### src/rtl/alu_op_sequencer_if.sv
// alu_op_sequencer_if: request, external-write, ALU and response signals of
// the ALU operation sequencer. The master modport is the controller/ALU side;
// the slave modport is the sequencer itself.
interface alu_op_sequencer_if #(
  parameter int DATA_W = 16,
  parameter int NREGS  = 8
);
  localparam int IW = $clog2(NREGS);

  logic              req_valid;
  logic              req_ready;
  logic [1:0]        req_op;
  logic [IW-1:0]     req_rn;
  logic [IW-1:0]     req_rm;
  logic [IW-1:0]     req_rd;
  logic              req_wb;
  logic [1:0]        req_shift;

  logic              wr_en;
  logic [IW-1:0]     wr_addr;
  logic [DATA_W-1:0] wr_data;

  logic [DATA_W-1:0] alu_ain;
  logic [DATA_W-1:0] alu_bin;
  logic [1:0]        alu_op;
  logic [DATA_W-1:0] alu_out;
  logic [2:0]        alu_status;

  logic              rsp_valid;
  logic              rsp_ready;
  logic [DATA_W-1:0] rsp_result;
  logic [2:0]        rsp_status;
  logic              busy;

  modport master (
    output req_valid, req_op, req_rn, req_rm, req_rd, req_wb, req_shift,
    input  req_ready,
    output wr_en, wr_addr, wr_data,
    input  alu_ain, alu_bin, alu_op,
    output alu_out, alu_status,
    input  rsp_valid, rsp_result, rsp_status, busy,
    output rsp_ready
  );

  modport slave (
    input  req_valid, req_op, req_rn, req_rm, req_rd, req_wb, req_shift,
    output req_ready,
    input  wr_en, wr_addr, wr_data,
    output alu_ain, alu_bin, alu_op,
    input  alu_out, alu_status,
    output rsp_valid, rsp_result, rsp_status, busy,
    input  rsp_ready
  );
endinterface

### src/rtl/alu_op_sequencer.sv
// alu_op_sequencer: multi-cycle initiator for a combinational ALU. Reads two
// operands from an internal register file, issues them with an opcode,
// captures result/status, optionally writes back and returns a response.
// Optional macro ALU_SEQ_SHIFTER_EN: shift the B operand in LOADB by req_shift.
module alu_op_sequencer #(
  parameter int DATA_W = 16,
  parameter int NREGS  = 8
) (
  input  logic              clk,
  input  logic              reset,
  alu_op_sequencer_if.slave bus
);
  localparam int IW = $clog2(NREGS);

  typedef enum logic [2:0] {
    IDLE  = 3'd0,
    LOADA = 3'd1,
    LOADB = 3'd2,
    EXEC  = 3'd3,
    WRITE = 3'd4,
    RESP  = 3'd5
  } state_t;

  state_t            state_q, state_d;
  logic [DATA_W-1:0] a_q, a_d;
  logic [DATA_W-1:0] b_q, b_d;
  logic [DATA_W-1:0] c_q, c_d;
  logic [1:0]        op_q, op_d;
  logic [IW-1:0]     rn_q, rn_d;
  logic [IW-1:0]     rm_q, rm_d;
  logic [IW-1:0]     rd_q, rd_d;
  logic              wb_q, wb_d;
  logic [2:0]        status_q, status_d;
  logic [DATA_W-1:0] rf_q [NREGS];
  logic [DATA_W-1:0] rf_d [NREGS];
  logic [DATA_W-1:0] b_load;

`ifdef ALU_SEQ_SHIFTER_EN
  logic [1:0]        shift_q, shift_d;

  function automatic logic [DATA_W-1:0] shift_b(input logic [DATA_W-1:0] v,
                                                 input logic [1:0]        code);
    case (code)
      2'b01:   return {v[DATA_W-2:0], 1'b0};
      2'b10:   return {1'b0, v[DATA_W-1:1]};
      2'b11:   return {v[DATA_W-1], v[DATA_W-1:1]};
      default: return v;
    endcase
  endfunction

  // B operand as loaded in LOADB: register rm shifted by the latched code
  always_comb begin
    b_load = shift_b(rf_q[rm_q], shift_q);
  end
`else
  logic unused_shift;
  assign unused_shift = ^bus.req_shift;

  // B operand as loaded in LOADB: register rm unshifted
  always_comb begin
    b_load = rf_q[rm_q];
  end
`endif

  // Next-state, operand/result capture and register-file update
  always_comb begin
    state_d  = state_q;
    a_d      = a_q;
    b_d      = b_q;
    c_d      = c_q;
    op_d     = op_q;
    rn_d     = rn_q;
    rm_d     = rm_q;
    rd_d     = rd_q;
    wb_d     = wb_q;
    status_d = status_q;
    rf_d     = rf_q;
`ifdef ALU_SEQ_SHIFTER_EN
    shift_d  = shift_q;
`endif
    case (state_q)
      IDLE: begin
        // an external write takes the cycle; req_ready is low so no accept
        if (bus.wr_en) begin
          rf_d[bus.wr_addr] = bus.wr_data;
        end else if (bus.req_valid) begin
          op_d    = bus.req_op;
          rn_d    = bus.req_rn;
          rm_d    = bus.req_rm;
          rd_d    = bus.req_rd;
          wb_d    = bus.req_wb;
`ifdef ALU_SEQ_SHIFTER_EN
          shift_d = bus.req_shift;
`endif
          state_d = LOADA;
        end
      end
      LOADA: begin
        a_d     = rf_q[rn_q];
        state_d = LOADB;
      end
      LOADB: begin
        b_d     = b_load;
        state_d = EXEC;
      end
      EXEC: begin
        c_d      = bus.alu_out;
        status_d = bus.alu_status;
        state_d  = WRITE;
      end
      WRITE: begin
        if (wb_q) begin
          rf_d[rd_q] = c_q;
        end
        state_d = RESP;
      end
      RESP: begin
        if (bus.rsp_ready) begin
          state_d = IDLE;
        end
      end
      default: state_d = IDLE;
    endcase
  end

  // State and datapath registers with synchronous reset
  always_ff @(posedge clk) begin
    if (reset) begin
      state_q  <= IDLE;
      a_q      <= '0;
      b_q      <= '0;
      c_q      <= '0;
      op_q     <= '0;
      rn_q     <= '0;
      rm_q     <= '0;
      rd_q     <= '0;
      wb_q     <= 1'b0;
      status_q <= '0;
      rf_q     <= '{default: '0};
`ifdef ALU_SEQ_SHIFTER_EN
      shift_q  <= '0;
`endif
    end else begin
      state_q  <= state_d;
      a_q      <= a_d;
      b_q      <= b_d;
      c_q      <= c_d;
      op_q     <= op_d;
      rn_q     <= rn_d;
      rm_q     <= rm_d;
      rd_q     <= rd_d;
      wb_q     <= wb_d;
      status_q <= status_d;
      rf_q     <= rf_d;
`ifdef ALU_SEQ_SHIFTER_EN
      shift_q  <= shift_d;
`endif
    end
  end

  // Outputs decoded from state and the held registers
  always_comb begin
    bus.req_ready  = (state_q == IDLE) && !bus.wr_en;
    bus.busy       = (state_q != IDLE);
    bus.rsp_valid  = (state_q == RESP);
    bus.rsp_result = c_q;
    bus.rsp_status = status_q;
    bus.alu_ain    = a_q;
    bus.alu_bin    = b_q;
    bus.alu_op     = op_q;
  end
endmodule

### src/flat_wrapper.sv
// flat-port wrapper written by rule: the top's interface ports become plain ports
module alu_op_sequencer_flat 
#(
  parameter int DATA_W = 16,
  parameter int NREGS  = 8
)
  (clk, reset, bus_req_valid, bus_req_op, bus_req_rn, bus_req_rm, bus_req_rd, bus_req_wb, bus_req_shift, bus_req_ready, bus_wr_en, bus_wr_addr, bus_wr_data, bus_alu_ain, bus_alu_bin, bus_alu_op, bus_alu_out, bus_alu_status, bus_rsp_valid, bus_rsp_result, bus_rsp_status, bus_busy, bus_rsp_ready);
  alu_op_sequencer_if #(.DATA_W(DATA_W), .NREGS(NREGS)) bus_i ();
  input  logic clk;
  input  logic reset;
  input wire logic [$bits(bus_i.req_valid)-1:0] bus_req_valid;
  input wire logic [$bits(bus_i.req_op)-1:0] bus_req_op;
  input wire logic [$bits(bus_i.req_rn)-1:0] bus_req_rn;
  input wire logic [$bits(bus_i.req_rm)-1:0] bus_req_rm;
  input wire logic [$bits(bus_i.req_rd)-1:0] bus_req_rd;
  input wire logic [$bits(bus_i.req_wb)-1:0] bus_req_wb;
  input wire logic [$bits(bus_i.req_shift)-1:0] bus_req_shift;
  output wire logic [$bits(bus_i.req_ready)-1:0] bus_req_ready;
  input wire logic [$bits(bus_i.wr_en)-1:0] bus_wr_en;
  input wire logic [$bits(bus_i.wr_addr)-1:0] bus_wr_addr;
  input wire logic [$bits(bus_i.wr_data)-1:0] bus_wr_data;
  output wire logic [$bits(bus_i.alu_ain)-1:0] bus_alu_ain;
  output wire logic [$bits(bus_i.alu_bin)-1:0] bus_alu_bin;
  output wire logic [$bits(bus_i.alu_op)-1:0] bus_alu_op;
  input wire logic [$bits(bus_i.alu_out)-1:0] bus_alu_out;
  input wire logic [$bits(bus_i.alu_status)-1:0] bus_alu_status;
  output wire logic [$bits(bus_i.rsp_valid)-1:0] bus_rsp_valid;
  output wire logic [$bits(bus_i.rsp_result)-1:0] bus_rsp_result;
  output wire logic [$bits(bus_i.rsp_status)-1:0] bus_rsp_status;
  output wire logic [$bits(bus_i.busy)-1:0] bus_busy;
  input wire logic [$bits(bus_i.rsp_ready)-1:0] bus_rsp_ready;
  assign bus_i.req_valid = bus_req_valid;
  assign bus_i.req_op = bus_req_op;
  assign bus_i.req_rn = bus_req_rn;
  assign bus_i.req_rm = bus_req_rm;
  assign bus_i.req_rd = bus_req_rd;
  assign bus_i.req_wb = bus_req_wb;
  assign bus_i.req_shift = bus_req_shift;
  assign bus_req_ready = bus_i.req_ready;
  assign bus_i.wr_en = bus_wr_en;
  assign bus_i.wr_addr = bus_wr_addr;
  assign bus_i.wr_data = bus_wr_data;
  assign bus_alu_ain = bus_i.alu_ain;
  assign bus_alu_bin = bus_i.alu_bin;
  assign bus_alu_op = bus_i.alu_op;
  assign bus_i.alu_out = bus_alu_out;
  assign bus_i.alu_status = bus_alu_status;
  assign bus_rsp_valid = bus_i.rsp_valid;
  assign bus_rsp_result = bus_i.rsp_result;
  assign bus_rsp_status = bus_i.rsp_status;
  assign bus_busy = bus_i.busy;
  assign bus_i.rsp_ready = bus_rsp_ready;
  alu_op_sequencer #(.DATA_W(DATA_W), .NREGS(NREGS)) u_core (.clk(clk), .reset(reset), .bus(bus_i));
endmodule
### config.mk
export PLATFORM = asap7
export DESIGN_NAME = alu_op_sequencer_flat
export DESIGN_NICKNAME = d
export VERILOG_FILES = /design/src/rtl/alu_op_sequencer_if.sv /design/src/rtl/alu_op_sequencer.sv /design/src/flat_wrapper.sv
export SDC_FILE = /design/constraint.sdc
export NUM_CORES = 1
export LEC_CHECK = 0
export BUFFER_PORTS_ARGS = -buffer_cell BUFx4_ASAP7_75t_R
export CAP_MARGIN = 0
export CELL_PAD_IN_SITES_DETAIL_PLACEMENT = 1
export CELL_PAD_IN_SITES_GLOBAL_PLACEMENT = 1
export CORE_UTILIZATION = 52
export CORNER = BC
export DETAILED_ROUTE_END_ITERATION = 16
export PLACE_DENSITY = 0.89
export SYNTH_ARGS = -nofsm -noshare
export SYNTH_HDL_FRONTEND = slang
export SYNTH_SLANG_ARGS = --single-unit
### constraint.sdc
# times in ps, capacitances in fF
create_clock -name clk -period 540 [get_ports clk]
set_input_delay 0 -clock clk [delete_from_list [all_inputs] [get_ports clk]]
set_output_delay 0 -clock clk [all_outputs]
set_load 0.5 [all_outputs]
* Yosys cells after proc, flatten, opt, wreduce, memory -nomap -nowiden *
Cells that the tools add are included.
Widths: inputs -> output; s select.

word-level totals
  register bits after elaboration = 194

cells by class
  $lt $le $gt $ge = 6
  bitwise gates (word level) = 5
  mux-type cells = 19
  equal/unequal tests = 10
  reduce and logical (&&, ||, !) cells = 10

operators by type and width
  operator            number
  $bwmux 128          2
  $mux 128            2
  $pmux 128 s2        1
  $bmux 16 s3         2
  $demux 16 s3        2
  $mux 16             6
  $pmux 3 s6          1
  $ge 4x4->1 const B  4
  $not 3->4           4
  $mux 3              3
  $reduce_and 3->1    3
  $lt 4x1->1 const B  2
  $eq 3x2->1 const B  2
  $eq 3x3->1 const B  2
  $ne 2x2->1 const B  3
  $ne 2x1->1 const B  2
  $eq 3x1->1 const B  1
  $logic_and 1x1->1   3
  $logic_not 3->1     1
  $reduce_bool 3->1   1
  $reduce_bool 2->1   1
  $logic_not 1->1     1
  $not 1->1           1

* Logic depth before layout (Yosys ltp) *
  depth after elaboration = 8
  depth in mapped cells = 9

* Worst setup path before layout *
No wires, ideal clock.

  kind = register to register
  from = register u_core.state_q[1]
  to = register u_core.rf_q[101] in the netlist's numbering
  arrival time = 196.8 ps
  setup time = 15.2 ps
  period minus slack after synthesis = 211.9 ps
  buffers on the path = 3
  stages on the path, launching flop included = 9
  slack = 328.1 ps
  cells stage by stage = DFFHQNx1 -> BUFx6f -> NAND2x2 -> OA211x2 -> BUFx6f -> AOI22x1 -> OR2x6 -> BUFx12f -> OA211x2

between the ends
  longest elaborated chain between the ends = 3
  elaborated cells between the ends (all ways) = 7

RTL lines
  what                                                       RTL line                 text
  from (decl)                                                alu_op_sequencer.sv:24   state_t state_q, state_d;
  from (signal assigned)                                     alu_op_sequencer.sv:144  state_q <= state_d;
  $eq 3x3->1 or $logic_not 3->1 (tied branches)              alu_op_sequencer.sv:81   case (state_q)
  $ne 2x1->1 (no source line), or another cell as far along  -
  $reduce_and 3->1 (no source line)                          -
  to (signal assigned)                                       alu_op_sequencer.sv:154  rf_q <= rf_d;
  to (decl)                                                  alu_op_sequencer.sv:34   logic [DATA_W-1:0] rf_q [NREGS];

Parallel ways exist; a longest one is shown, timed or not.
A chain may end at the register's enable or synchronous reset.

* Final worst setup path *
  from = register u_core.state_q[2]
  to = register u_core.rf_q[14] in the netlist's numbering

The elaborated chain is that of the path after synthesis.

==> reports/metrics.cfg <==
[status]
status=complete, no violations

[floorplan]
die_x_um=20.16
design.core.area_um2=322.4
io_pins=113
die_area_um2=406.3
die_h_um=20.16
initial_core_util=0.5318
rows=66

[grt]
overflow=0
grt_pass1_wl_mm=8.655
grt_pass1_vias=14660
grt_usage=0.1738
grt_max_degree=89

[pwr]
p_int_w=0.0009708
power.density_nw_per_um2=7399
pwr-share-comb=0.263
peakVddDrop_mv=3.028
p_leak_nw=128.9
p_clk_frac=0.321
netSwitchingFraction=0.3293
p_switching_w=0.0004768
power_frac_seq=0.417

[routing]
totalWireLength_mm=5.959
drtPass1Iterations=5
drcViolationCount=0
wl_per_cell_um=3.448
drt-vias-per-instance=9.127
vias=15770
drtIter0Drc=725
drtAntennaViolNets=0

[layout]
fin_nets=1640
synthToLayoutAreaGrowth_pct=14.13
mostFrequentLayoutCells=194 x DFFHQNx1, 168 x BUFx2, 165 x AO21x1
design_area_um2=195.7
post_route_cells_drive_above_1_share=0.4192
fillCellCount=2372
diodes=0
final_common_cell=DFFHQNx1

[synthesis]
ys_types=33
synth_nets=1470
synthArstFlopShare=0
avgSynthCellArea_um2=0.1213
synth_seq_cells=194
ys_warn_count=1
syn_inst=1413
ys_seq_area_frac=0.3300
synthFlopType=DFFHQNx1
synth_area_um2=171.4

[timing]
setup_viol=0
rsz0062_at_grt=false
slew_violations=0
worst_pin_slew_ps=236.8
finClkSkew_ps=6.493
hold_viol=0
finalCritPeriodShare=0.7037
fmax_ghz=2.631
max-slew-margin-rel=0.2600
fin_crit_ps=380.0
worst_hold_slack_ps=0.6125
setup_tns_ps=0

[clock_network]
cts.sink_count=194
cts_max_level=4
clockRootBuffer=BUFx4
cts_hold_buf=168
cts_setup_buffers=0
clk_pin_slew_ps=19
numCtsBuffers=17
insertion_delay_ps=68
cts_buffer_depth=2
cts_resized=0
cts_tree=built

[critical_path]
start_kind=flip-flop
cp_max_fo=36
worstSetupEndpointType=flip-flop
arrival_ps=437
cp_data_required_time_ps=597
crit_type=reg -> reg
reg2reg_from=u_core.state_q[2]
critPathLaunch=u_core.state_q[2]

[run]
drv_cap=0

[place]
place_area_um2=176.6
io_buffers=110
gp_congestion=0.6050
dp_hpwl_mm=3.319

[min_path]
min_path_type=in -> reg
worstHoldStart=bus_wr_addr[1]

layer usage:
layer  vias to the layer above  wire, um  GRT usage
M1                        5458         -          -
M6                           2         5          0
M5                           6       273    0.05322
M7                           -         0          0
M2                        8181      1716     0.3547
M4                         317      1041    0.07101
M3                        1807      2921     0.3671
Yosys cell counts (3+ instances only):
cell type | instances | area share
OA211x2 | 130 | 0.088
DFFHQNx1 | 194 | 0.33
OAI22x1 | 32 | 0.027
BUFx6f | 5 | 0.0043
NAND2x2 | 3 | 0.0026
OAI21x1 | 19 | 0.013
AND3x1 | 89 | 0.045
AO221x1 | 64 | 0.054
NAND2x1 | 105 | 0.054
INVx1 | 115 | 0.029
BUFx3 | 6 | 0.0031
NOR2x1 | 19 | 0.0097
BUFx2 | 128 | 0.054
AO32x1 | 66 | 0.045
AO21x1 | 165 | 0.084
OA22x2 | 32 | 0.027
OR2x2 | 6 | 0.0031
AND2x2 | 163 | 0.083
OR3x1 | 51 | 0.026
registers in the layout, summed over array words and instances, names as in the netlist:
register,count
u_core.bus.alu_bin,16
u_core.wb_q,1
u_core.rm_q,3
u_core.rn_q,3
u_core.bus.rsp_result,16
u_core.bus.alu_op,2
u_core.rd_q,3
u_core.bus.rsp_status,3
u_core.rf_q,128
u_core.state_q,3
u_core.bus.alu_ain,16
power by group through the flow:
stage          sequential, W  combinational [W]  clock [W]
6_report            0.000603           0.000380   0.000464
5_1_grt             0.000604           0.000388   0.000475
4_1_cts             0.000603           0.000367   0.000457
3_5_place_dp        0.000622           0.000339          0
3_3_place_gp        0.000621           0.000335          0
2_1_floorplan       0.000611           0.000290          0
critical path: stages, from the launching register on:
cell	delay (ps)
DFFHQNx1	71
INVx2	54
NAND2x1	23
BUFx3	36
AND3x1	92
AO221x1	50
AND3x1	18
cells by family after synthesis:
logic type | after synthesis | share of synthesized area
compound gates | 515 | 0.3448
buf+inv | 259 | 0.09550
simple gates | 445 | 0.2298
flops | 194 | 0.3300
path summary, 6_finish.rpt:
path / endpoint / slack [ps] / cells after the start
max: u_core.rf_q[14] / 160 / 6
min: u_core.rf_q[81] / 0.6 / 4
max reg2reg: u_core.rf_q[14] / 160 / 6
min reg2reg: u_core.bus.alu_bin[6] / 36 / 1
final cells by class:
class                      count  area, um^2  area share
multi-input combinational    960       98.50      0.5034
sequential                   194       56.57      0.2891
timing repair buffer         293       24.79      0.1267
inverter                     117       5.161     0.02638
tap                          132       3.849     0.01967
clock inverter                15       3.441     0.01758
clock buffer                  17       3.368     0.01721
metrics by stage:
step | setup slack (ps) | instances | power [W] | util
after global routing | 163.0 | 1728 | 0.001467 | 0.6070
after detailed placement | 184.6 | 1528 | 0.0009608 | 0.5479
after floorplan | 328.1 | 1413 | 0.0009012 | -
after global placement | 187.8 | 1528 | 0.0009563 | 0.5479
after CTS | 180.4 | 1728 | 0.001426 | 0.6070
final | 160.0 | 1728 | 0.001448 | 0.6070
Power figures use the tool's default switching activity.
